This design was run with a modified .lib file in place of the original IHP SG13G2 PDK's. Gate delays, capacitances and power were changed (see the excerpt below), so these are not the results of the original IHP SG13G2. The PDK's .lef, .gds and wire RC files are unchanged.

`src/rtl/jtkunio_sndcmd_if.sv`:
```
// Bus bundle between the main CPU sound latch, the sound CPU and the command FIFO.
interface jtkunio_sndcmd_if #(
  parameter int DEPTH = 4
);
  localparam int AW = (DEPTH > 1) ? $clog2(DEPTH) : 1;

  logic          main_wr;
  logic [7:0]    main_din;
  logic          snd_rd;
  logic          stat_rd;
  logic [7:0]    snd_dout;
  logic [7:0]    snd_stat;
  logic          snd_irq;
  logic [AW:0]   level;
  logic          overflow;

  // CPU side: drives the access decodes and data, observes the channel.
  modport master (
    output main_wr, main_din, snd_rd, stat_rd,
    input  snd_dout, snd_stat, snd_irq, level, overflow
  );

  // Channel side: the command FIFO itself.
  modport slave (
    input  main_wr, main_din, snd_rd, stat_rd,
    output snd_dout, snd_stat, snd_irq, level, overflow
  );
endinterface

```
`src/rtl/jtkunio_sndcmd.sv`:
```
// Sound-command FIFO: main CPU latch writes are queued, the sound CPU reads the
// oldest byte and gets an IRQ while commands are pending, with a guaranteed
// IRQ-low gap after each read so the ISR can return before re-entry.
module jtkunio_sndcmd #(
  parameter int DEPTH   = 4,
  parameter int IRQ_GAP = 8
) (
  input  logic clk,
  input  logic rst,
  input  logic snd_cen,
  jtkunio_sndcmd_if.slave bus
);
  localparam int AW = (DEPTH > 1) ? $clog2(DEPTH) : 1;
  localparam int LW = AW + 1;
  localparam int GW = (IRQ_GAP > 0) ? $clog2(IRQ_GAP + 1) : 1;

  typedef enum logic [1:0] {
    ST_IDLE   = 2'd0,
    ST_ASSERT = 2'd1,
    ST_GAP    = 2'd2
  } state_t;

  // Pointers wrap modulo DEPTH, which need not fill the pointer width.
  function automatic logic [AW-1:0] ptr_inc(input logic [AW-1:0] p);
    return (p == AW'(DEPTH - 1)) ? '0 : p + AW'(1);
  endfunction

  logic          wr_q, rd_q, stat_q;
  logic [AW-1:0] wr_ptr_q, wr_ptr_d;
  logic [AW-1:0] rd_ptr_q, rd_ptr_d;
  logic [LW-1:0] level_q, level_d;
  logic          ovf_q, ovf_d;
  logic [7:0]    dout_q;
  logic [7:0]    mem_q [DEPTH];
  state_t        state_q, state_d;
  logic [GW-1:0] gap_q, gap_d;
  logic          irq_q, irq_d;

  logic push_edge, pop_edge, stat_fall;
  logic full, empty, do_push, do_pop, ovf_set;
  logic [4:0] lvl_ext;
  logic [2:0] lvl_sat;

  // Edge detection: push on main_wr rise, pop and status clear on falling ends.
  assign push_edge = bus.main_wr & ~wr_q;
  assign pop_edge  = ~bus.snd_rd & rd_q;
  assign stat_fall = ~bus.stat_rd & stat_q;

  assign full    = (level_q == LW'(DEPTH));
  assign empty   = (level_q == '0);
  assign do_pop  = pop_edge & ~empty;
  // A same-clk pop frees the slot, so a push at full is still accepted.
  assign do_push = push_edge & (~full | do_pop);
  assign ovf_set = push_edge & full & ~do_pop;

  // Register previous access-decode levels for edge detection.
  // NOTE: sequential state uses non-blocking (<=) so every flop samples pre-edge values.
  always_ff @(posedge clk or posedge rst) begin
    if (rst) begin
      wr_q   <= 1'b0;
      rd_q   <= 1'b0;
      stat_q <= 1'b0;
    end else begin
      wr_q   <= bus.main_wr;
      rd_q   <= bus.snd_rd;
      stat_q <= bus.stat_rd;
    end
  end

  // Next pointers, fill level and sticky overflow (set beats clear).
  always_comb begin
    // NOTE: every always_comb output gets a default first so no latch is inferred.
    wr_ptr_d = wr_ptr_q;
    rd_ptr_d = rd_ptr_q;
    level_d  = level_q + LW'(do_push) - LW'(do_pop);
    ovf_d    = ovf_q;
    if (do_push) wr_ptr_d = ptr_inc(wr_ptr_q);
    if (do_pop)  rd_ptr_d = ptr_inc(rd_ptr_q);
    if (ovf_set)        ovf_d = 1'b1;
    else if (stat_fall) ovf_d = 1'b0;
  end

  // FIFO bookkeeping registers.
  always_ff @(posedge clk or posedge rst) begin
    if (rst) begin
      wr_ptr_q <= '0;
      rd_ptr_q <= '0;
      level_q  <= '0;
      ovf_q    <= 1'b0;
    end else begin
      wr_ptr_q <= wr_ptr_d;
      rd_ptr_q <= rd_ptr_d;
      level_q  <= level_d;
      ovf_q    <= ovf_d;
    end
  end

  // Storage array written at the tail on an accepted push.
  // NOTE: the array has no reset; entries are only read once level marks them valid.
  always_ff @(posedge clk) begin
    if (do_push) mem_q[wr_ptr_q] <= bus.main_din;
  end

  // Head byte register: follows the head while data exists, holds when empty.
  always_ff @(posedge clk or posedge rst) begin
    if (rst)         dout_q <= 8'h00;
    else if (!empty) dout_q <= mem_q[rd_ptr_q];
  end

  // IRQ FSM state register, gap counter and registered IRQ output.
  always_ff @(posedge clk or posedge rst) begin
    if (rst) begin
      state_q <= ST_IDLE;
      gap_q   <= '0;
      irq_q   <= 1'b0;
    end else begin
      state_q <= state_d;
      gap_q   <= gap_d;
      irq_q   <= irq_d;
    end
  end

  // IRQ FSM next state: assert while pending, enforce the post-pop gap.
  always_comb begin
    state_d = state_q;
    gap_d   = gap_q;
    case (state_q)
      ST_IDLE: begin
        if (!empty) state_d = ST_ASSERT;
      end
      ST_ASSERT: begin
        if (do_pop) begin
          state_d = ST_GAP;
          gap_d   = GW'(IRQ_GAP);
        end
      end
      ST_GAP: begin
        if (gap_q == '0)  state_d = empty ? ST_IDLE : ST_ASSERT;
        else if (snd_cen) gap_d   = gap_q - GW'(1);
      end
      default: state_d = ST_IDLE;
    endcase
  end

  // IRQ FSM output: decode the upcoming state so the IRQ pin is a flop.
  always_comb begin
    irq_d = (state_d == ST_ASSERT);
  end

  // Status byte level field saturates at 7.
  assign lvl_ext = 5'(level_q);
  assign lvl_sat = (lvl_ext > 5'd7) ? 3'd7 : lvl_ext[2:0];

  assign bus.snd_dout = dout_q;
  assign bus.snd_stat = {ovf_q, 4'd0, lvl_sat};
  assign bus.snd_irq  = irq_q;
  assign bus.level    = level_q;
  assign bus.overflow = ovf_q;
endmodule
```
`src/flat_wrapper.sv`:
```
// flat-port wrapper written by rule: the top's interface ports become plain ports
module jtkunio_sndcmd_flat 
#(
  parameter int DEPTH   = 4,
  parameter int IRQ_GAP = 8
)
  (clk, rst, snd_cen, bus_main_wr, bus_main_din, bus_snd_rd, bus_stat_rd, bus_snd_dout, bus_snd_stat, bus_snd_irq, bus_level, bus_overflow);
  jtkunio_sndcmd_if #(.DEPTH(DEPTH)) bus_i ();
  input  logic clk;
  input  logic rst;
  input  logic snd_cen;
  input wire logic [$bits(bus_i.main_wr)-1:0] bus_main_wr;
  input wire logic [$bits(bus_i.main_din)-1:0] bus_main_din;
  input wire logic [$bits(bus_i.snd_rd)-1:0] bus_snd_rd;
  input wire logic [$bits(bus_i.stat_rd)-1:0] bus_stat_rd;
  output wire logic [$bits(bus_i.snd_dout)-1:0] bus_snd_dout;
  output wire logic [$bits(bus_i.snd_stat)-1:0] bus_snd_stat;
  output wire logic [$bits(bus_i.snd_irq)-1:0] bus_snd_irq;
  output wire logic [$bits(bus_i.level)-1:0] bus_level;
  output wire logic [$bits(bus_i.overflow)-1:0] bus_overflow;
  assign bus_i.main_wr = bus_main_wr;
  assign bus_i.main_din = bus_main_din;
  assign bus_i.snd_rd = bus_snd_rd;
  assign bus_i.stat_rd = bus_stat_rd;
  assign bus_snd_dout = bus_i.snd_dout;
  assign bus_snd_stat = bus_i.snd_stat;
  assign bus_snd_irq = bus_i.snd_irq;
  assign bus_level = bus_i.level;
  assign bus_overflow = bus_i.overflow;
  jtkunio_sndcmd #(.DEPTH(DEPTH), .IRQ_GAP(IRQ_GAP)) u_core (.clk(clk), .rst(rst), .snd_cen(snd_cen), .bus(bus_i));
endmodule
```
`config.mk`:
```
export PLATFORM = ihp-sg13g2
export DESIGN_NAME = jtkunio_sndcmd_flat
export DESIGN_NICKNAME = d
export VERILOG_FILES = /design/src/rtl/jtkunio_sndcmd_if.sv /design/src/rtl/jtkunio_sndcmd.sv /design/src/flat_wrapper.sv
export SDC_FILE = /design/constraint.sdc
export NUM_CORES = 1
export LEC_CHECK = 0
export BUFFER_PORTS_ARGS = -buffer_cell sg13g2_buf_2
export CORE_MARGIN = 20
export CORE_UTILIZATION = 55
export CTS_BUF_LIST = sg13g2_buf_2 sg13g2_buf_4 sg13g2_buf_8
export DETAILED_ROUTE_END_ITERATION = 6
export HOLD_SLACK_MARGIN = 0.15
export LIB_FILES = /design/modified/sg13g2_stdcell_typ_1p20V_25C.lib
export PLACE_DENSITY = 0.79
export REMOVE_ABC_BUFFERS = 1
export SYNTH_ARGS = -nofsm -noshare
export SYNTH_HDL_FRONTEND = slang
export SYNTH_SLANG_ARGS = --single-unit
```
`constraint.sdc`:
```
create_clock -name clk -period 2.08 [get_ports clk]
set_clock_uncertainty 0.1 [all_clocks]
set_input_delay 0.208 -clock clk [delete_from_list [all_inputs] [get_ports clk]]
set_output_delay 0.208 -clock clk [all_outputs]
set_load 0.05 [all_outputs]
```
`ihp-sg13g2_excerpts/config.mk`:
```
# From ihp-sg13g2/config.mk (excerpt)
# The design's config.mk overrides what is set with ?=.
export DONT_USE_CELLS += \
sg13g2_lgcp_1 \
sg13g2_sighold \
sg13g2_slgcp_1 \
sg13g2_dfrbp_2
export MIN_ROUTING_LAYER    ?= Metal2
export MAX_ROUTING_LAYER    ?= Metal5
```
`ihp-sg13g2_excerpts/tech.lef`:
```
# From ihp-sg13g2/lef/sg13g2_tech.lef (excerpt)
LAYER Metal1
  TYPE ROUTING ;
  DIRECTION HORIZONTAL ;
  PITCH 0.42 ;
  WIDTH 0.16 ;
END Metal1
LAYER Metal2
  TYPE ROUTING ;
  DIRECTION VERTICAL ;
  PITCH 0.48 ;
  WIDTH 0.20 ;
END Metal2
LAYER Metal3
  TYPE ROUTING ;
  DIRECTION HORIZONTAL ;
  PITCH 0.42 ;
  WIDTH 0.20 ;
END Metal3
LAYER Metal4
  TYPE ROUTING ;
  DIRECTION VERTICAL ;
  PITCH 0.48 ;
  WIDTH 0.20 ;
END Metal4
LAYER Metal5
  TYPE ROUTING ;
  DIRECTION HORIZONTAL ;
  PITCH 0.42 ;
  WIDTH 0.20 ;
END Metal5
# From ihp-sg13g2/lef/sg13g2_stdcell.lef (excerpt)
SITE CoreSite
  CLASS CORE ;
  SIZE 0.48 BY 3.78 ;
END CoreSite
```
`ihp-sg13g2_excerpts/setRC.tcl`:
```
# From ihp-sg13g2/setRC.tcl (excerpt)
# kohm/um and pF/um, for estimates until the routed wires are extracted.
set_layer_rc -layer Metal2 -resistance 2.53519E-03 -capacitance 1.69121E-04
set_layer_rc -layer Metal3 -resistance 1.54329E-03 -capacitance 1.82832E-04
set_layer_rc -layer Metal4 -resistance 6.31424E-04 -capacitance 1.66454E-04
set_layer_rc -layer Metal5 -resistance 6.84051E-04 -capacitance 8.57431E-05
set_wire_rc -signal -resistance 2.07259E-03 -capacitance 1.73072E-04
set_wire_rc -clock -resistance 2.48603E-03 -capacitance 1.44812E-04
```
`ihp-sg13g2_excerpts/modified/cells.lib`:
```
/* modified .lib: these are not the original PDK's values */
/* Excerpt of the modified library that the flow read. It holds, for a selection of cell families,
   the type with the most instances after synthesis of run 1. Some cells of the worst setup path
   after layout of run 1 are included. Some of that path's arcs have their delay table, with only
   the index points near the path's slews and loads. Where several tables fit an arc's edges, the
   slowest sets its delay; tables that set no delay on this path are left out. Further tables are
   examples, with their first few index points only. Other cells, attributes and tables are omitted.
   */
/* /design/modified/sg13g2_stdcell_typ_1p20V_25C.lib (modified) */
library (sg13g2_stdcell_typ_1p20V_25C) {
  delay_model : table_lookup;
  capacitive_load_unit (1,pf);
  leakage_power_unit : "1pW";
  time_unit : "1ns";
  voltage_unit : "1V";
  nom_voltage : 1.2;
  power_lut_template (POWER_7x7ds1) {
    variable_1 : input_transition_time;
    variable_2 : total_output_net_capacitance;
  }
  lu_table_template (TIMING_DELAY_7x7ds1) {
    variable_1 : input_net_transition;
    variable_2 : total_output_net_capacitance;
  }
  power_lut_template (passive_POWER_7x1ds1) {
    variable_1 : input_transition_time;
  }
  cell (sg13g2_a21oi_1) {
    area : 9.072;
    cell_leakage_power : 306.798;
    pin (Y) {
      direction : "output";
      function : "!((A1*A2)+B1)";
      timing () {
        related_pin : "A1";
        timing_sense : negative_unate;
        timing_type : combinational;
        cell_rise (TIMING_DELAY_7x7ds1) {
          index_1 ("0.0186, 0.0966, 0.174");
          index_2 ("0.001, 0.0234");
          values ( \
            "0.0647361, 0.24661", \
            "0.100254, 0.291404", \
            "0.119697, 0.329064" \
          );
        }
      }
    }
    pin (A1) {
      direction : "input";
      capacitance : 0.00352629;
    }
    pin (A2) {
      direction : "input";
      capacitance : 0.0035679;
    }
    pin (B1) {
      direction : "input";
      capacitance : 0.0033676;
    }
  }
  cell (sg13g2_and4_1) {
    area : 14.5152;
    cell_leakage_power : 319.009;
    pin (X) {
      direction : "output";
      function : "(A*B*C*D)";
      timing () {
        related_pin : "A";
        timing_sense : positive_unate;
        timing_type : combinational;
        cell_rise (TIMING_DELAY_7x7ds1) {
          index_1 ("0.0186, 0.0966, 0.174");
          index_2 ("0.001, 0.0234, 0.039");
          values ( \
            "0.176364, 0.304808, 0.375438", \
            "0.222983, 0.35249, 0.422995", \
            "0.261059, 0.391987, 0.462962" \
          );
        }
      }
    }
    pin (A) {
      direction : "input";
      capacitance : 0.00239347;
    }
    pin (B) {
      direction : "input";
      capacitance : 0.00252075;
    }
    pin (C) {
      direction : "input";
      capacitance : 0.0025161;
    }
    pin (D) {
      direction : "input";
      capacitance : 0.00252414;
    }
  }
  cell (sg13g2_buf_1) {
    area : 7.2576;
    cell_leakage_power : 145.618;
    pin (X) {
      direction : "output";
      function : "A";
      timing () {
        related_pin : "A";
        timing_sense : positive_unate;
        timing_type : combinational;
        cell_rise (TIMING_DELAY_7x7ds1) {
          index_1 ("0.0966, 0.174, 0.3294");
          index_2 ("0.0648, 0.108");
          values ( \
            "0.346744, 0.504381", \
            "0.375025, 0.532452", \
            "0.416314, 0.573556" \
          );
        }
      }
    }
    pin (A) {
      direction : "input";
      capacitance : 0.00205968;
    }
  }
  cell (sg13g2_buf_2) {
    area : 9.072;
    pin (X) {
      direction : "output";
      function : "A";
      timing () {
        related_pin : "A";
        timing_sense : positive_unate;
        timing_type : combinational;
        cell_rise (TIMING_DELAY_7x7ds1) {
          index_1 ("0.0186, 0.0966");
          index_2 ("0.001, 0.0468, 0.078");
          values ( \
            "0.0734495, 0.165325, 0.222657", \
            "0.122496, 0.215787, 0.273056" \
          );
        }
      }
    }
    pin (A) {
      direction : "input";
      capacitance : 0.00238353;
    }
  }
  cell (sg13g2_dfrbpq_1) {
    area : 48.9888;
    cell_leakage_power : 730.038;
    pin (Q) {
      direction : "output";
      function : "IQ";
      timing () {
        related_pin : "CLK";
        timing_sense : non_unate;
        timing_type : rising_edge;
        cell_rise (TIMING_DELAY_7x7ds1) {
          index_1 ("0.0186, 0.0966, 0.174");
          index_2 ("0.001, 0.0234, 0.039");
          values ( \
            "0.211021, 0.299101, 0.357577", \
            "0.261742, 0.350598, 0.409231", \
            "0.296395, 0.385088, 0.443706" \
          );
        }
      }
    }
    pin (CLK) {
      direction : "input";
      capacitance : 0.00307434;
      internal_power () {
        rise_power (passive_POWER_7x1ds1) {
          index_1 ("0.0186, 0.0966");
          values ( \
            "0.0156865, 0.0151379" \
          );
        }
      }
    }
    pin (D) {
      direction : "input";
      capacitance : 0.00157578;
    }
    pin (RESET_B) {
      direction : "input";
      capacitance : 0.00564619;
    }
    ff (IQ,IQN) {
      clear : "RESET_B'";
      clocked_on : "CLK";
      next_state : "D";
    }
  }
  cell (sg13g2_inv_1) {
    area : 5.4432;
    cell_leakage_power : 107.735;
    pin (Y) {
      direction : "output";
      function : "!(A)";
      timing () {
        related_pin : "A";
        timing_sense : negative_unate;
        timing_type : combinational;
        cell_rise (TIMING_DELAY_7x7ds1) {
          index_1 ("0.0186, 0.0966");
          index_2 ("0.001, 0.0234");
          values ( \
            "0.0242663, 0.100178", \
            "0.0470034, 0.150307" \
          );
        }
      }
    }
    pin (A) {
      direction : "input";
      capacitance : 0.00309685;
    }
  }
  cell (sg13g2_mux2_1) {
    area : 18.144;
    cell_leakage_power : 549.336;
    pin (X) {
      direction : "output";
      function : "(!S*A0)+(S*A1)";
      timing () {
        related_pin : "S";
        timing_sense : negative_unate;
        timing_type : combinational;
        when : "(A0 * !A1)";
        cell_fall (TIMING_DELAY_7x7ds1) {
          index_1 ("0.174, 0.3294, 0.6408");
          index_2 ("0.001, 0.0234, 0.039");
          values ( \
            "0.255111, 0.342082, 0.390127", \
            "0.295392, 0.382487, 0.430401", \
            "0.35431, 0.441437, 0.489476" \
          );
        }
      }
      internal_power () {
        related_pin : "S";
        rise_power (POWER_7x7ds1) {
          index_1 ("0.0186, 0.0966");
          index_2 ("0.001, 0.0234, 0.039");
          values ( \
            "0.0130705, 0.0136186, 0.0136582", \
            "0.012939, 0.0134593, 0.0135434" \
          );
        }
      }
    }
    pin (A0) {
      direction : "input";
      capacitance : 0.00305861;
    }
    pin (A1) {
      direction : "input";
      capacitance : 0.00317307;
    }
    pin (S) {
      direction : "input";
      capacitance : 0.00555534;
    }
  }
  cell (sg13g2_nand2b_2) {
    area : 14.5152;
    pin (Y) {
      direction : "output";
      function : "!(!A_N*B)";
      timing () {
        related_pin : "A_N";
        timing_sense : positive_unate;
        timing_type : combinational;
        cell_rise (TIMING_DELAY_7x7ds1) {
          index_1 ("0.0186, 0.0966");
          index_2 ("0.001, 0.0468, 0.078");
          values ( \
            "0.101172, 0.202983, 0.267856", \
            "0.159898, 0.262645, 0.327551" \
          );
        }
      }
    }
    pin (A_N) {
      direction : "input";
      capacitance : 0.00215569;
    }
    pin (B) {
      direction : "input";
      capacitance : 0.00550335;
    }
  }
  cell (sg13g2_nand3_1) {
    area : 9.072;
    cell_leakage_power : 138.624;
    pin (Y) {
      direction : "output";
      function : "!(A*B*C)";
      timing () {
        related_pin : "C";
        timing_sense : negative_unate;
        timing_type : combinational;
        cell_fall (TIMING_DELAY_7x7ds1) {
          index_1 ("0.0966, 0.174");
          index_2 ("0.001, 0.0234, 0.039");
          values ( \
            "0.12351, 0.333407, 0.472615", \
            "0.148835, 0.372773, 0.513815" \
          );
        }
      }
    }
    pin (A) {
      direction : "input";
      capacitance : 0.00282217;
    }
    pin (B) {
      direction : "input";
      capacitance : 0.0029493;
    }
    pin (C) {
      direction : "input";
      capacitance : 0.00291959;
    }
  }
  cell (sg13g2_nand4_1) {
    area : 10.8864;
    pin (Y) {
      direction : "output";
      function : "!(A*B*C*D)";
      timing () {
        related_pin : "C";
        timing_sense : negative_unate;
        timing_type : combinational;
        cell_rise (TIMING_DELAY_7x7ds1) {
          index_1 ("0.174, 0.3294");
          index_2 ("0.001, 0.0234, 0.039");
          values ( \
            "0.123387, 0.26428, 0.336794", \
            "0.159442, 0.348882, 0.438118" \
          );
        }
      }
    }
    pin (A) {
      direction : "input";
      capacitance : 0.00281361;
    }
    pin (B) {
      direction : "input";
      capacitance : 0.00295013;
    }
    pin (C) {
      direction : "input";
      capacitance : 0.00296849;
    }
    pin (D) {
      direction : "input";
      capacitance : 0.00293935;
    }
  }
  cell (sg13g2_nor3_1) {
    area : 9.072;
    cell_leakage_power : 261.481;
    pin (Y) {
      direction : "output";
      function : "!(A+B+C)";
      timing () {
        related_pin : "A";
        timing_sense : negative_unate;
        timing_type : combinational;
        cell_rise (TIMING_DELAY_7x7ds1) {
          index_1 ("0.0186, 0.0966, 0.174");
          index_2 ("0.001, 0.0234");
          values ( \
            "0.118221, 0.424427", \
            "0.157604, 0.466595", \
            "0.181521, 0.500012" \
          );
        }
      }
    }
    pin (A) {
      direction : "input";
      capacitance : 0.00292065;
    }
    pin (B) {
      direction : "input";
      capacitance : 0.00293159;
    }
    pin (C) {
      direction : "input";
      capacitance : 0.0028118;
    }
  }
  cell (sg13g2_o21ai_1) {
    area : 9.072;
    cell_leakage_power : 183.628;
    pin (Y) {
      direction : "output";
      function : "!((A1+A2)*B1)";
      timing () {
        related_pin : "A1";
        timing_sense : negative_unate;
        timing_type : combinational;
        cell_rise (TIMING_DELAY_7x7ds1) {
          index_1 ("0.0186, 0.0966, 0.174");
          index_2 ("0.001, 0.0234");
          values ( \
            "0.0601573, 0.201264", \
            "0.0858135, 0.230429", \
            "0.102496, 0.255389" \
          );
        }
      }
      internal_power () {
        related_pin : "B1";
        rise_power (POWER_7x7ds1) {
          index_1 ("0.0186, 0.0966");
          index_2 ("0.001, 0.0234");
          values ( \
            "0.00312431, 0.00407176", \
            "0.00284137, 0.00363633" \
          );
        }
      }
    }
    pin (A1) {
      direction : "input";
      capacitance : 0.00343898;
    }
    pin (A2) {
      direction : "input";
      capacitance : 0.00340741;
    }
    pin (B1) {
      direction : "input";
      capacitance : 0.00327382;
    }
  }
  cell (sg13g2_or3_1) {
    area : 12.7008;
    cell_leakage_power : 234.092;
    pin (X) {
      direction : "output";
      function : "(A+B+C)";
      timing () {
        related_pin : "A";
        timing_sense : positive_unate;
        timing_type : combinational;
        cell_rise (TIMING_DELAY_7x7ds1) {
          index_1 ("0.0186, 0.0966, 0.174");
          index_2 ("0.001, 0.0234, 0.039");
          values ( \
            "0.0581008, 0.118977, 0.158316", \
            "0.0948978, 0.156129, 0.195432", \
            "0.119915, 0.182129, 0.221398" \
          );
        }
      }
    }
    pin (A) {
      direction : "input";
      capacitance : 0.00236075;
    }
    pin (B) {
      direction : "input";
      capacitance : 0.00230014;
    }
    pin (C) {
      direction : "input";
      capacitance : 0.0021868;
    }
  }
  cell (sg13g2_tiehi) {
    area : 7.2576;
    cell_leakage_power : 160.262;
    pin (L_HI) {
      direction : "output";
      function : "1";
    }
  }
  cell (sg13g2_xnor2_1) {
    area : 14.5152;
    cell_leakage_power : 354.476;
    pin (Y) {
      direction : "output";
      function : "!(A^B)";
      timing () {
        related_pin : "A";
        timing_sense : non_unate;
        timing_type : combinational;
        cell_rise (TIMING_DELAY_7x7ds1) {
          index_1 ("0.0186, 0.0966, 0.174");
          index_2 ("0.001, 0.0234");
          values ( \
            "0.0565719, 0.193872", \
            "0.0852153, 0.227326", \
            "0.103009, 0.256222" \
          );
        }
      }
    }
    pin (A) {
      direction : "input";
      capacitance : 0.00601532;
    }
    pin (B) {
      direction : "input";
      capacitance : 0.00544449;
    }
  }
}
```
The following results are with the modified .lib, not the original.
# Use of the excerpt's cells after synthesis of run 1
[synth_cell_usage] cell="dfrbpq_1" count=57 area_um2=2792.4
[synth_cell_usage] cell="mux2_1" count=41 area_um2=743.9
[synth_cell_usage] cell="o21ai_1" count=10 area_um2=90.7
[synth_cell_usage] cell="buf_1" count=10 area_um2=72.6
[synth_cell_usage] cell="inv_1" count=8 area_um2=43.5
[synth_cell_usage] cell="xnor2_1" count=5 area_um2=72.6
[synth_cell_usage] cell="nand3_1" count=5 area_um2=45.4
[synth_cell_usage] cell="nor3_1" count=5 area_um2=45.4
[synth_cell_usage] cell="a21oi_1" count=4 area_um2=36.3
[synth_cell_usage] cell="nand4_1" count=3 area_um2=32.7
[synth_cell_usage] cell="buf_2" count=3 area_um2=27.2
[synth_cell_usage] cell="or3_1" count=2 area_um2=25.4
[synth_cell_usage] cell="and4_1" count=1 area_um2=14.5
[synth_cell_usage] cell="nand2b_2" count=1 area_um2=14.5
[synth_cell_usage] cell="tiehi" count=1 area_um2=7.3
[synth_cell_usage] cell="other types (17)" count=44 area_um2=698.5
[synth_cell_usage] cell="total" count=200 area_um2=4762.8

# Cell delays on the worst setup path of the routed design of run 1
# With extracted wires. A load is pins plus wire; the timer also models wire resistance, so a delay can differ from the table's value at that load.
[layout_path_start] kind="input -> register" input_arrival_ns=0.2080
[layout_path_arcs] cell="dlygate4sd3_1" arc="A to X" edges="rise to rise" wire_delay_in_ns=0.0000 input_transition_ns=0.0001 load_cap_pF=0.0040 cell_delay_ns=0.4531
[layout_path_arcs] cell="buf_2" arc="A to X" edges="rise to rise" wire_delay_in_ns=0.0000 input_transition_ns=0.0499 load_cap_pF=0.0092 cell_delay_ns=0.1097
[layout_path_arcs] cell="nand2b_2" arc="A_N to Y" edges="rise to rise" wire_delay_in_ns=0.0000 input_transition_ns=0.0408 load_cap_pF=0.0359 cell_delay_ns=0.1953
[layout_path_arcs] cell="nand3_1" arc="C to Y" edges="rise to fall" wire_delay_in_ns=0.0006 input_transition_ns=0.1297 load_cap_pF=0.0200 cell_delay_ns=0.3175
[layout_path_arcs] cell="nand4_1" arc="C to Y" edges="fall to rise" wire_delay_in_ns=0.0003 input_transition_ns=0.2998 load_cap_pF=0.0028 cell_delay_ns=0.1674
[layout_path_arcs] cell="buf_1" arc="A to X" edges="rise to rise" wire_delay_in_ns=0.0000 input_transition_ns=0.1262 load_cap_pF=0.0676 cell_delay_ns=0.3666
[layout_path_arcs] cell="mux2_1" arc="S to X" edges="rise to fall" wire_delay_in_ns=0.0025 input_transition_ns=0.3658 load_cap_pF=0.0024 cell_delay_ns=0.3076
[layout_path_end] t_arrival_ns=2.1287 required_time_ns=2.2510 slack_ns=0.1224

The following results are with the modified .lib, not the original.
==> results.py, run 1 <==
metrics = {
    "outcome": {
        "status": "finished, violations left",
        "violations": "fanout limit",
    },
    "final_layout": {
        "areaGrowthSynthToFinish_pct": 22.6,
        "final_cell_mix": "dfrbpq_1 (57), mux2_1 (41), buf_2 (34), tiehi (32), buf_8 (16)",
        "n_antenna_cell": 0,
        "final_nets": 306,
        "fill_cells": 331,
        "fin_area_um2": 5840,
        "mostFrequentLayoutCell": "dfrbpq_1",
        "drive_above_1_share_pct": 17.8,
        "post-route-util_pct": 72.5,
    },
    "routing": {
        "wirelength_mm": 7.36,
        "ant_nets": 0,
        "routed_via_density": 5.60,
        "route.metal3.wl_mm": 3.21,
        "drc": 0,
        "drtIter0Drc": 54,
        "wl_metal2_mm": 4.11,
        "vias": 1663,
        "dr.pass1.iters": 4,
        "routed-wl-metal4_um": 37,
        "wl_per_cell_um": 24.8,
    },
    "placement": {
        "gp_congestion": 0.479,
        "hpwl_mm": 5.19,
        "portBuffers": 30,
        "placed_area_um2": 5190,
    },
    "setup_path": {
        "critPathSlowestCell": "dlygate4sd3_1",
        "path_cells": "dlygate4sd3_1 > buf_2 > nand2b_2 > nand3_1 > nand4_1 > buf_1 > mux2_1",
        "crit_required_ns": 2.25,
        "cp.arrival_ns": 2.13,
        "cp-end-kind": "register",
        "critical_path.max_fanout": 8,
        "slowest_delay_ns": 0.45,
        "critical_path_class": "in2reg",
        "worstPathBufferInverterCount": 3,
        "cp_top_family": "buffers and inverters",
        "cp-start-kind": "primary input",
    },
    "pwr": {
        "ir_drop_mv": 11.2,
        "power_per_cell_area_nw_per_um2": 1050,
        "power.leakage_uw": 0.421,
        "combPwrFrac_pct": 25.4,
        "switching_share_pct": 18.9,
        "clkPwrFrac_pct": 20.5,
        "p_seq_share_pct": 54.1,
        "internal-power_uw": 4960,
        "netSwitchingPower_uw": 1160,
    },
    "sta": {
        "drv_fanout": 1,
        "grt_setup_unrepaired": "no",
        "report.final.slew_viol_count": 0,
        "fin_crit_sh_pct": 94.1,
        "fin_hold_ws_ns": 0.290,
        "slew_headroom_pct": 84.1,
        "tightestPinTransition_ns": 0.398,
        "period_needed_ns": 1.96,
        "fin_setup_tns_ns": 0,
        "fmaxAchievable_mhz": 511,
        "final-hold-violation-count": 0,
        "setup_viol": 0,
    },
    "die": {
        "core-area_um2": 8050,
        "io_pins": 35,
        "die-area_um2": 17700,
        "initial_core_util_pct": 59.1,
        "core.rowCount": 23,
        "taps": 0,
        "die_y_um": 133,
        "die_w_um": 133,
    },
    "cts": {
        "cts_resized": 0,
        "cts_root_buffer": "buf_4",
        "cts_buffers": 17,
        "ctsLongestPathBuffers": 2,
        "clock-sinks": 57,
        "clock_latency_ns": 0.43,
        "cts_setup_buffers": 0,
        "cts_tree": "done",
        "cts_max_level": 4,
        "clk_pin_slew_ns": 0.04,
    },
    "hold_path": {
        "min_path_type": "reg2reg",
    },
    "global_routing": {
        "antenna_found_initial": 0,
        "track_usage_pct": 6.18,
        "grt_pass1_wl_mm": 11.7,
        "grt_pass1_vias": 1810,
        "grt_max_degree": 17,
        "grt_overflow": 0,
    },
    "flow_run": {
        "drv_cap": 0,
    },
    "yosys": {
        "postSynthAreaPerCell_um2": 23.8,
        "ys_types": 32,
        "synth-seq-cells": 57,
        "synth_warnings": 1,
        "syn_area_um2": 4760,
        "syn_inst": 200,
        "seq_area_frac_synth_pct": 58.6,
    },
}
[kinds of logic after synthesis]
kind of cell	count (synthesis)	synth area share, %
flops	57	58.6
xor+xnor	6	1.83
mux	49	22.0
simple gates	40	8.08
buf+inv	28	5.33
other cells	2	0.305
compound gates	18	3.81
[stage by stage]
step,std cells,worst slack [ns],power (uW)
6_report,297,0.122,6110
5_1_grt,297,0.0384,6310
4_1_cts,297,0.145,6150
3_5_place_dp,260,0.175,4870
3_3_place_gp,260,0.240,4850
2_1_floorplan,214,-0.468,4510
[final timing paths]
check	start	to	slack (ns)	cells past startpoint
min reg2reg	u_core.bus.overflow	u_core.bus.overflow	0.29	2
max reg2reg	u_core.bus.level[0]	u_core.mem_q[1][5]	0.19	5
min	u_core.bus.overflow	u_core.bus.overflow	0.29	2
min in group asynchronous	rst	u_core.state_q[1]	0.58	3
max	bus_snd_rd	u_core.mem_q[1][5]	0.12	7
max in group asynchronous	rst	u_core.rd_ptr_q[0]	0.84	4
[sequential cells by signal (all words and copies together) (netlist names)]
name / cells
u_core.wr_ptr_q: 2
u_core.bus.snd_dout: 8
u_core.gap_q: 4
u_core.state_q: 2
u_core.mem_q: 32
u_core.bus.level: 3
u_core.rd_ptr_q: 2
u_core.stat_q: 1
u_core.bus.overflow: 1
u_core.wr_q: 1
u_core.rd_q: 1
[per-layer routing]
layer | global-route usage (%) | part of all wire, %
Metal2 | 15.6 | 56
Metal3 | 9.83 | 44
Metal4 | 0 | 0.50
Metal5 | 0 | 0
[power groups by stage]
stage / clock network [uW] / logic (uW) / registers, uW
detailed placement: 0 / 1530 / 3350
CTS: 1270 / 1560 / 3320
global route: 1310 / 1640 / 3360
floorplan: 0 / 957 / 3550
global placement: 0 / 1520 / 3340
finish: 1250 / 1550 / 3310
[area by class of cell]
class | instances | area (um^2) | share of cell area, %
clock buffer | 17 | 392 | 6.71
sequential | 57 | 2790 | 47.8
inverter | 8 | 43.5 | 0.746
timing repair buffer | 59 | 608 | 10.4
clock inverter | 7 | 38.1 | 0.653
tie | 36 | 261 | 4.48
multi-input combinational | 113 | 1700 | 29.2
[synth_stat cells]
library cell / n / area (um^2)
a21o_1: 2 / 25.4
a21oi_1: 4 / 36.3
a221oi_1: 2 / 29.0
and2_1: 1 / 9.07
and3_1: 1 / 12.7
and4_1: 1 / 14.5
buf_1: 10 / 72.6
buf_2: 3 / 27.2
buf_4: 6 / 87.1
buf_8: 1 / 23.6
dfrbpq_1: 57 / 2790
inv_1: 8 / 43.5
mux2_1: 41 / 744
mux4_1: 8 / 305
nand2_1: 5 / 36.3
nand2b_1: 3 / 27.2
nand2b_2: 1 / 14.5
nand3_1: 5 / 45.4
nand3b_1: 1 / 12.7
nand4_1: 3 / 32.7
nor2_1: 5 / 36.3
nor2b_1: 1 / 9.07
nor2b_2: 1 / 12.7
nor3_1: 5 / 45.4
nor4_1: 3 / 32.7
o21ai_1: 10 / 90.7
or2_1: 2 / 18.1
or3_1: 2 / 25.4
tiehi: 1 / 7.26
tielo: 1 / 7.26
xnor2_1: 5 / 72.6
xor2_1: 1 / 14.5
[worst register-to-register path: stages, from the launching register on]
cell and delay (ns):
dfrbpq_1 0.27, nor2_1 0.18, nand3_1 0.34, nand4_1 0.17, buf_1 0.37, mux2_1 0.31
[repair_timing]
action	CTS	global route
endpoints found under the setup margin	0	0
hold buffers	13	0
hold endpoints to repair	43	0
(Power assumes the default switching activity.)
==> run 2: changes to the inputs <==
--- a/config.mk
+++ b/config.mk
@@ -5,6 +5,7 @@
 export SDC_FILE = /design/constraint.sdc
 export NUM_CORES = 1
 export LEC_CHECK = 0
+export ABC_AREA = 1
 export BUFFER_PORTS_ARGS = -buffer_cell sg13g2_buf_2
 export CORE_MARGIN = 20
 export CORE_UTILIZATION = 55
@@ -12,7 +13,7 @@
 export DETAILED_ROUTE_END_ITERATION = 6
 export HOLD_SLACK_MARGIN = 0.15
 export LIB_FILES = /design/modified/sg13g2_stdcell_typ_1p20V_25C.lib
-export PLACE_DENSITY = 0.79
+export PLACE_DENSITY = 0.78
 export REMOVE_ABC_BUFFERS = 1
 export SYNTH_ARGS = -nofsm -noshare
 export SYNTH_HDL_FRONTEND = slang
The following results are with the modified .lib, not the original.
==> run 2 against run 1 <==
Effect of this change: the flow still finishes with violations (fanout limit); register-to-register slack worse by 0.02 ns; sequential share of layout area fell by 2.3 points; via count increased by 40%; power rose by 2.7%; clock power about the same.
==> results.py, run 2 <==
metrics = {
    "outcome": {
        "status": "finished, violations left",
        "violations": "fanout limit",
    },
    "sta": {
        "drv_fanout": 1,
        "setup_viol": 0,
        "fin_setup_tns_ns": 0,
        "final-hold-violation-count": 0,
        "slew_headroom_pct": 83.8,
        "grt_setup_unrepaired": "no",
        "tightestPinTransition_ns": 0.405,
        "fin_hold_ws_ns": 0.270,
        "period_needed_ns": 1.91,
        "report.final.slew_viol_count": 0,
        "fmaxAchievable_mhz": 524,
        "fin_crit_sh_pct": 91.8,
    },
    "cts": {
        "ctsLongestPathBuffers": 2,
        "cts_resized": 0,
        "clk_pin_slew_ns": 0.04,
        "cts_buffers": 17,
        "cts_tree": "done",
        "cts_setup_buffers": 0,
        "clock_latency_ns": 0.44,
        "clock-sinks": 57,
        "cts_max_level": 4,
        "cts_root_buffer": "buf_4",
    },
    "routing": {
        "wl_per_cell_um": 22.0,
        "drc": 0,
        "routed_via_density": 5.64,
        "ant_nets": 0,
        "vias": 2331,
        "drtIter0Drc": 160,
        "dr.pass1.iters": 4,
        "wirelength_mm": 9.09,
    },
    "yosys": {
        "synth_common_cells": "o21ai_1 (121), dfrbpq_1 (57), inv_1 (40)",
        "yosysMostFrequentCell": "o21ai_1",
        "ys_types": 25,
        "yosysTopAreaCell": "dfrbpq_1",
        "seq_area_frac_synth_pct": 55.3,
        "postSynthAreaPerCell_um2": 16.5,
        "synth_warnings": 1,
        "ys.flop_type": "dfrbpq_1",
        "syn_area_um2": 5050,
        "synth_top_cell_area_share_pct": 55.3,
        "yosys-top-cells-area": "dfrbpq_1 (55%), o21ai_1 (22%), inv_1 (4.3%)",
        "synth-seq-cells": 57,
        "syn_inst": 306,
    },
    "final_layout": {
        "finalNonFillerCells": 413,
        "fin_area_um2": 6130,
        "regMostFlops": "u_core.mem_q",
        "drive_above_1_share_pct": 17.2,
        "final_cell_mix": "o21ai_1 (121), dfrbpq_1 (57), inv_1 (47), tiehi (32), buf_2 (30)",
        "final_nets": 422,
        "mostFrequentLayoutCell": "o21ai_1",
        "n_antenna_cell": 0,
        "largest_reg_flops": 32,
        "areaGrowthSynthToFinish_pct": 21.5,
        "fill_cells": 415,
    },
    "setup_path": {
        "worstPathBufferInverterCount": 2,
        "critical_path.max_fanout": 8,
        "path_common_cell": "o21ai_1",
        "path_cells": "nand3_1 > o21ai_1 > buf_1 > buf_1 > o21ai_1 > o21ai_1",
        "slowest_delay_ns": 0.37,
        "critical_path_class": "reg2reg",
        "cp-start-kind": "register",
        "critPathSlowestCell": "dfrbpq_1",
        "cp_top_family": "buffers and inverters",
        "cp.arrival_ns": 2.06,
        "crit_required_ns": 2.23,
        "cp-end-kind": "register",
    },
    "hold_path": {
        "min_path_type": "reg2reg",
    },
    "placement": {
        "gp_congestion": 0.473,
        "placed_area_um2": 5490,
        "portBuffers": 30,
        "dp_cells": 376,
        "hpwl_mm": 6.48,
    },
    "die": {
        "die-area_um2": 18400,
        "die_w_um": 136,
        "core-area_um2": 8670,
        "initial_core_util_pct": 58.2,
        "die_y_um": 136,
        "core.rowCount": 24,
        "taps": 0,
        "io_pins": 35,
    },
    "pwr": {
        "ir_drop_mv": 7.27,
        "power_per_cell_area_nw_per_um2": 1020,
        "totalPowerFinal_uw": 6280,
        "power.leakage_uw": 0.436,
    },
    "global_routing": {
        "antenna_found_initial": 0,
        "grt_pass1_wl_mm": 14.6,
        "grt_overflow": 0,
        "grt_max_degree": 17,
        "track_usage_pct": 7.36,
        "grt_pass1_vias": 2365,
    },
    "flow_run": {
        "drv_cap": 0,
    },
}
==> run 2: logic make-up after synthesis <==
kind of cell	Yosys count	synth area share (%)
buf+inv	65	10.5
xor+xnor	7	2.01
compound gates	123	22.1
simple gates	52	9.71
other cells	2	0.288
flops	57	55.3
==> run 2: cell type report <==
type / count / area, um^2 / area share (%)
sequential: 57 / 2790 / 45.5
multi-input combinational: 182 / 1710 / 27.8
timing repair buffer: 68 / 666 / 10.9
clock buffer: 17 / 392 / 6.39
inverter: 46 / 276 / 4.50
tie: 36 / 261 / 4.26
clock inverter: 7 / 38.1 / 0.621
==> run 2: metal layers <==
layer   track usage, %  part of all wire (%)  wire length [um]  vias to the layer above
Metal3            10.6                    43              3920                       29
Metal2            20.0                    55              4990                     1083
Metal5               0                     0                 0                        -
Metal1               -                     -                 -                     1219
Metal4               0                   1.9               177                        0
==> run 2: final timing paths <==
check | start | to | slack (ns) | cells after the start
min | u_core.mem_q[0][4] | u_core.mem_q[0][4] | 0.27 | 2
max reg2reg | u_core.bus.level[2] | u_core.mem_q[3][3] | 0.17 | 6
max | u_core.bus.level[2] | u_core.mem_q[3][3] | 0.17 | 6
max in group asynchronous | rst | u_core.bus.overflow | 0.89 | 4
min reg2reg | u_core.mem_q[0][4] | u_core.mem_q[0][4] | 0.27 | 2
min in group asynchronous | rst | u_core.rd_ptr_q[0] | 0.60 | 3
==> run 2: power breakdown <==
part | switching, uW | internal (uW) | total (uW)
logic | 965 | 768 | 1730
registers | 209 | 3090 | 3290
clock network | 328 | 920 | 1250
==> run 2: timing repair <==
action	4_1_cts	5_1_grt
hold endpoints to repair	45	0
setup endpoints to repair	0	0
hold buffers	13	0
==> run 2: stage by stage <==
| step | utilization (%) | setup WS [ns] |
|---|---|---|
| 2_1_floorplan | - | -0.640 |
| 3_3_place_gp | 63.4 | 0.317 |
| 3_5_place_dp | 63.4 | 0.230 |
| 4_1_cts | 70.8 | 0.186 |
| 5_1_grt | 70.8 | 0.0756 |
| 6_report | 70.8 | 0.171 |
==> run 2: worst reg2reg max path: stages, from the launching register on <==
cell and delay, ns:
dfrbpq_1 0.37, nand3_1 0.21, o21ai_1 0.29, buf_1 0.30
buf_1 0.29, o21ai_1 0.10, o21ai_1 0.06
==> run 3: changes to the inputs <==
--- a/config.mk
+++ b/config.mk
@@ -7,13 +7,13 @@
 export LEC_CHECK = 0
 export ABC_AREA = 1
 export BUFFER_PORTS_ARGS = -buffer_cell sg13g2_buf_2
-export CORE_MARGIN = 20
+export CORE_MARGIN = 17
 export CORE_UTILIZATION = 55
 export CTS_BUF_LIST = sg13g2_buf_2 sg13g2_buf_4 sg13g2_buf_8
 export DETAILED_ROUTE_END_ITERATION = 6
 export HOLD_SLACK_MARGIN = 0.15
 export LIB_FILES = /design/modified/sg13g2_stdcell_typ_1p20V_25C.lib
-export PLACE_DENSITY = 0.78
+export PLACE_DENSITY = 0.77
 export REMOVE_ABC_BUFFERS = 1
 export SYNTH_ARGS = -nofsm -noshare
 export SYNTH_HDL_FRONTEND = slang
The following results are with the modified .lib, not the original.
==> run 3 against run 2 <==
Effect of this change: the flow still finishes with violations (fanout limit); register-to-register slack better by 0.09 ns; clock-buffer cell count unchanged; largest power group unchanged; design area grew 0.44%; critical endpoint is now u_core.mem_q[3][4].
==> results.py, run 3 (same netlist as run 2, synthesis figures left out) <==
metrics = {
    "final_layout": {
        "finalNonFillerCells": 411,
        "final_cell_mix": "o21ai_1 (121), dfrbpq_1 (57), inv_1 (47), tiehi (32), buf_2 (31)",
        "fill_cells": 412,
        "largest_reg_flops": 32,
        "mostFrequentLayoutCell": "o21ai_1",
        "final_nets": 420,
        "n_antenna_cell": 0,
        "areaGrowthSynthToFinish_pct": 22.1,
        "drive_above_1_share_pct": 18.2,
        "regMostFlops": "u_core.mem_q",
        "post-route-util_pct": 71.4,
    },
    "pwr": {
        "ir_drop_mv": 8.17,
        "power_per_cell_area_nw_per_um2": 1020,
        "power.leakage_uw": 0.433,
    },
    "setup_path": {
        "r2r_end": "u_core.mem_q[3][4]",
        "cp-end-kind": "register",
        "worstPathBufferInverterCount": 2,
        "cp_top_family": "buffers and inverters",
        "worstReg2RegStart": "u_core.bus.level[2]",
        "crit_required_ns": 2.22,
        "path_common_cell": "o21ai_1",
        "path_cells": "nand3_1 > o21ai_1 > buf_2 > buf_1 > o21ai_1 > o21ai_1",
        "slowest_delay_ns": 0.35,
        "critPathSlowestCell": "dfrbpq_1",
        "critical_path.max_fanout": 8,
        "cp.arrival_ns": 1.96,
        "critical_path_class": "reg2reg",
        "cp-start-kind": "register",
        "r2r_slack_ns": 0.26,
        "r2r_cells": 6,
    },
    "cts": {
        "cts_max_level": 4,
        "clk_pin_slew_ns": 0.04,
        "cts_tree": "done",
        "cts_resized": 0,
        "ctsLongestPathBuffers": 2,
        "clock-sinks": 57,
        "clock_latency_ns": 0.43,
        "cts_buffers": 17,
        "cts_root_buffer": "buf_4",
    },
    "sta": {
        "period_needed_ns": 1.82,
        "grt_setup_unrepaired": "no",
        "fmaxAchievable_mhz": 549,
        "fin_ws_ns": 0.260,
        "report.final.slew_viol_count": 0,
        "tightestPinTransition_ns": 0.393,
        "setup_viol": 0,
        "final-hold-violation-count": 0,
        "slew_headroom_pct": 84.3,
        "drv_fanout": 1,
        "fin_crit_sh_pct": 87.5,
    },
    "placement": {
        "portBuffers": 30,
        "dp_cells": 375,
        "pre_cts_ws_ns": 0.306,
        "hpwl_mm": 6.29,
        "gp_congestion": 0.481,
    },
    "global_routing": {
        "grt_pass1_vias": 2245,
        "grt_pass1_wl_mm": 13.7,
        "grt_max_degree": 17,
        "grt_overflow": 0,
        "track_usage_pct": 7.38,
        "antenna_found_initial": 0,
    },
    "routing": {
        "route.metal3.wl_mm": 3.59,
        "dr.pass1.iters": 4,
        "drc": 0,
        "wl_metal2_mm": 4.80,
        "drtIter0Drc": 122,
        "vias": 2254,
        "ant_nets": 0,
        "wirelength_mm": 8.71,
        "routed_via_density": 5.48,
        "routed-wl-metal4_um": 327,
        "wl_per_cell_um": 21.2,
    },
    "outcome": {
        "violations": "fanout limit",
        "status": "finished, violations left",
    },
    "die": {
        "io_pins": 35,
        "die_y_um": 130,
        "die_w_um": 130,
        "core-area_um2": 8620,
        "initial_core_util_pct": 58.5,
        "core.rowCount": 24,
        "die-area_um2": 16800,
        "taps": 0,
    },
    "hold_path": {
        "min_path_type": "in2async",
    },
    "flow_run": {
        "drv_cap": 0,
    },
}
[run 3: cell count changes in the layout (fill, tap and decap cells not counted)]
| cell | delta |
|---|---|
| buf_1 | -5 |
| buf_8 | +3 |
| dlygate4sd3_1 | -1 |
| buf_2 | +1 |
[run 3: layout make-up]
| class | count | area, um^2 | share of cell area [%] |
|---|---|---|---|
| clock buffers | 17 | 392 | 6.36 |
| clock inverters | 7 | 38.1 | 0.619 |
| inverters | 46 | 276 | 4.48 |
| multi-input cells | 182 | 1710 | 27.7 |
| flip-flops and latches | 57 | 2790 | 45.3 |
| tie cells | 36 | 261 | 4.24 |
| repair buffers | 66 | 693 | 11.3 |
[run 3: per-stage QoR]
stage	TNS [ns]	instance area, um^2	total power [uW]	hold slack [ns]
after floorplan	-20.54	5040	4510	0.152
after global placement	0	5530	4970	0.240
after detailed placement	0	5530	5020	0.244
after CTS	0	6160	6290	0.194
after global routing	0	6160	6520	0.191
final	0	6160	6260	0.203
[run 3: repair_timing]
action	in CTS	in global routing
hold buffers	12	0
endpoints found under the hold margin	44	0
setup buffers	0	0
endpoints found under the setup margin	0	0
[run 3: report_power, final]
group / internal [uW] / switching [uW]
clock: 918 / 327
sequential: 3090 / 218
combinational: 771 / 942
total: 4780 / 1490
[run 3: per-layer routing]
metal / vias up / track usage [%] / share of wire (%)
Metal2: 988 / 19.6 / 55
Metal3: 56 / 11.0 / 41
Metal1: 1210 / - / -
Metal4: 0 / 0 / 3.8
Metal5: - / 0 / 0
[run 3: worst max-delay path by stage]
stage                                    from                 end  slack (ns)  depth (start not counted)
after detailed placement  u_core.bus.level[2]  u_core.mem_q[3][4]        0.31                          6
final                     u_core.bus.level[2]  u_core.mem_q[3][4]        0.26                          6
after floorplan           u_core.bus.level[2]  u_core.wr_ptr_q[1]       -0.64                          5
after global placement    u_core.bus.level[2]  u_core.mem_q[3][6]        0.36                          6
after CTS                 u_core.bus.level[2]  u_core.mem_q[3][4]        0.28                          6
after global routing      u_core.bus.level[2]  u_core.mem_q[3][4]        0.16                          6
[run 3: worst register-to-register path: cells and delay by family, from the launching register on]
family	cells	stage delay, ns
and+or+nand+nor	1	0.21
buffers and inverters	2	0.53
DFF	1	0.35
AOI/OAI and AO/OA	3	0.44
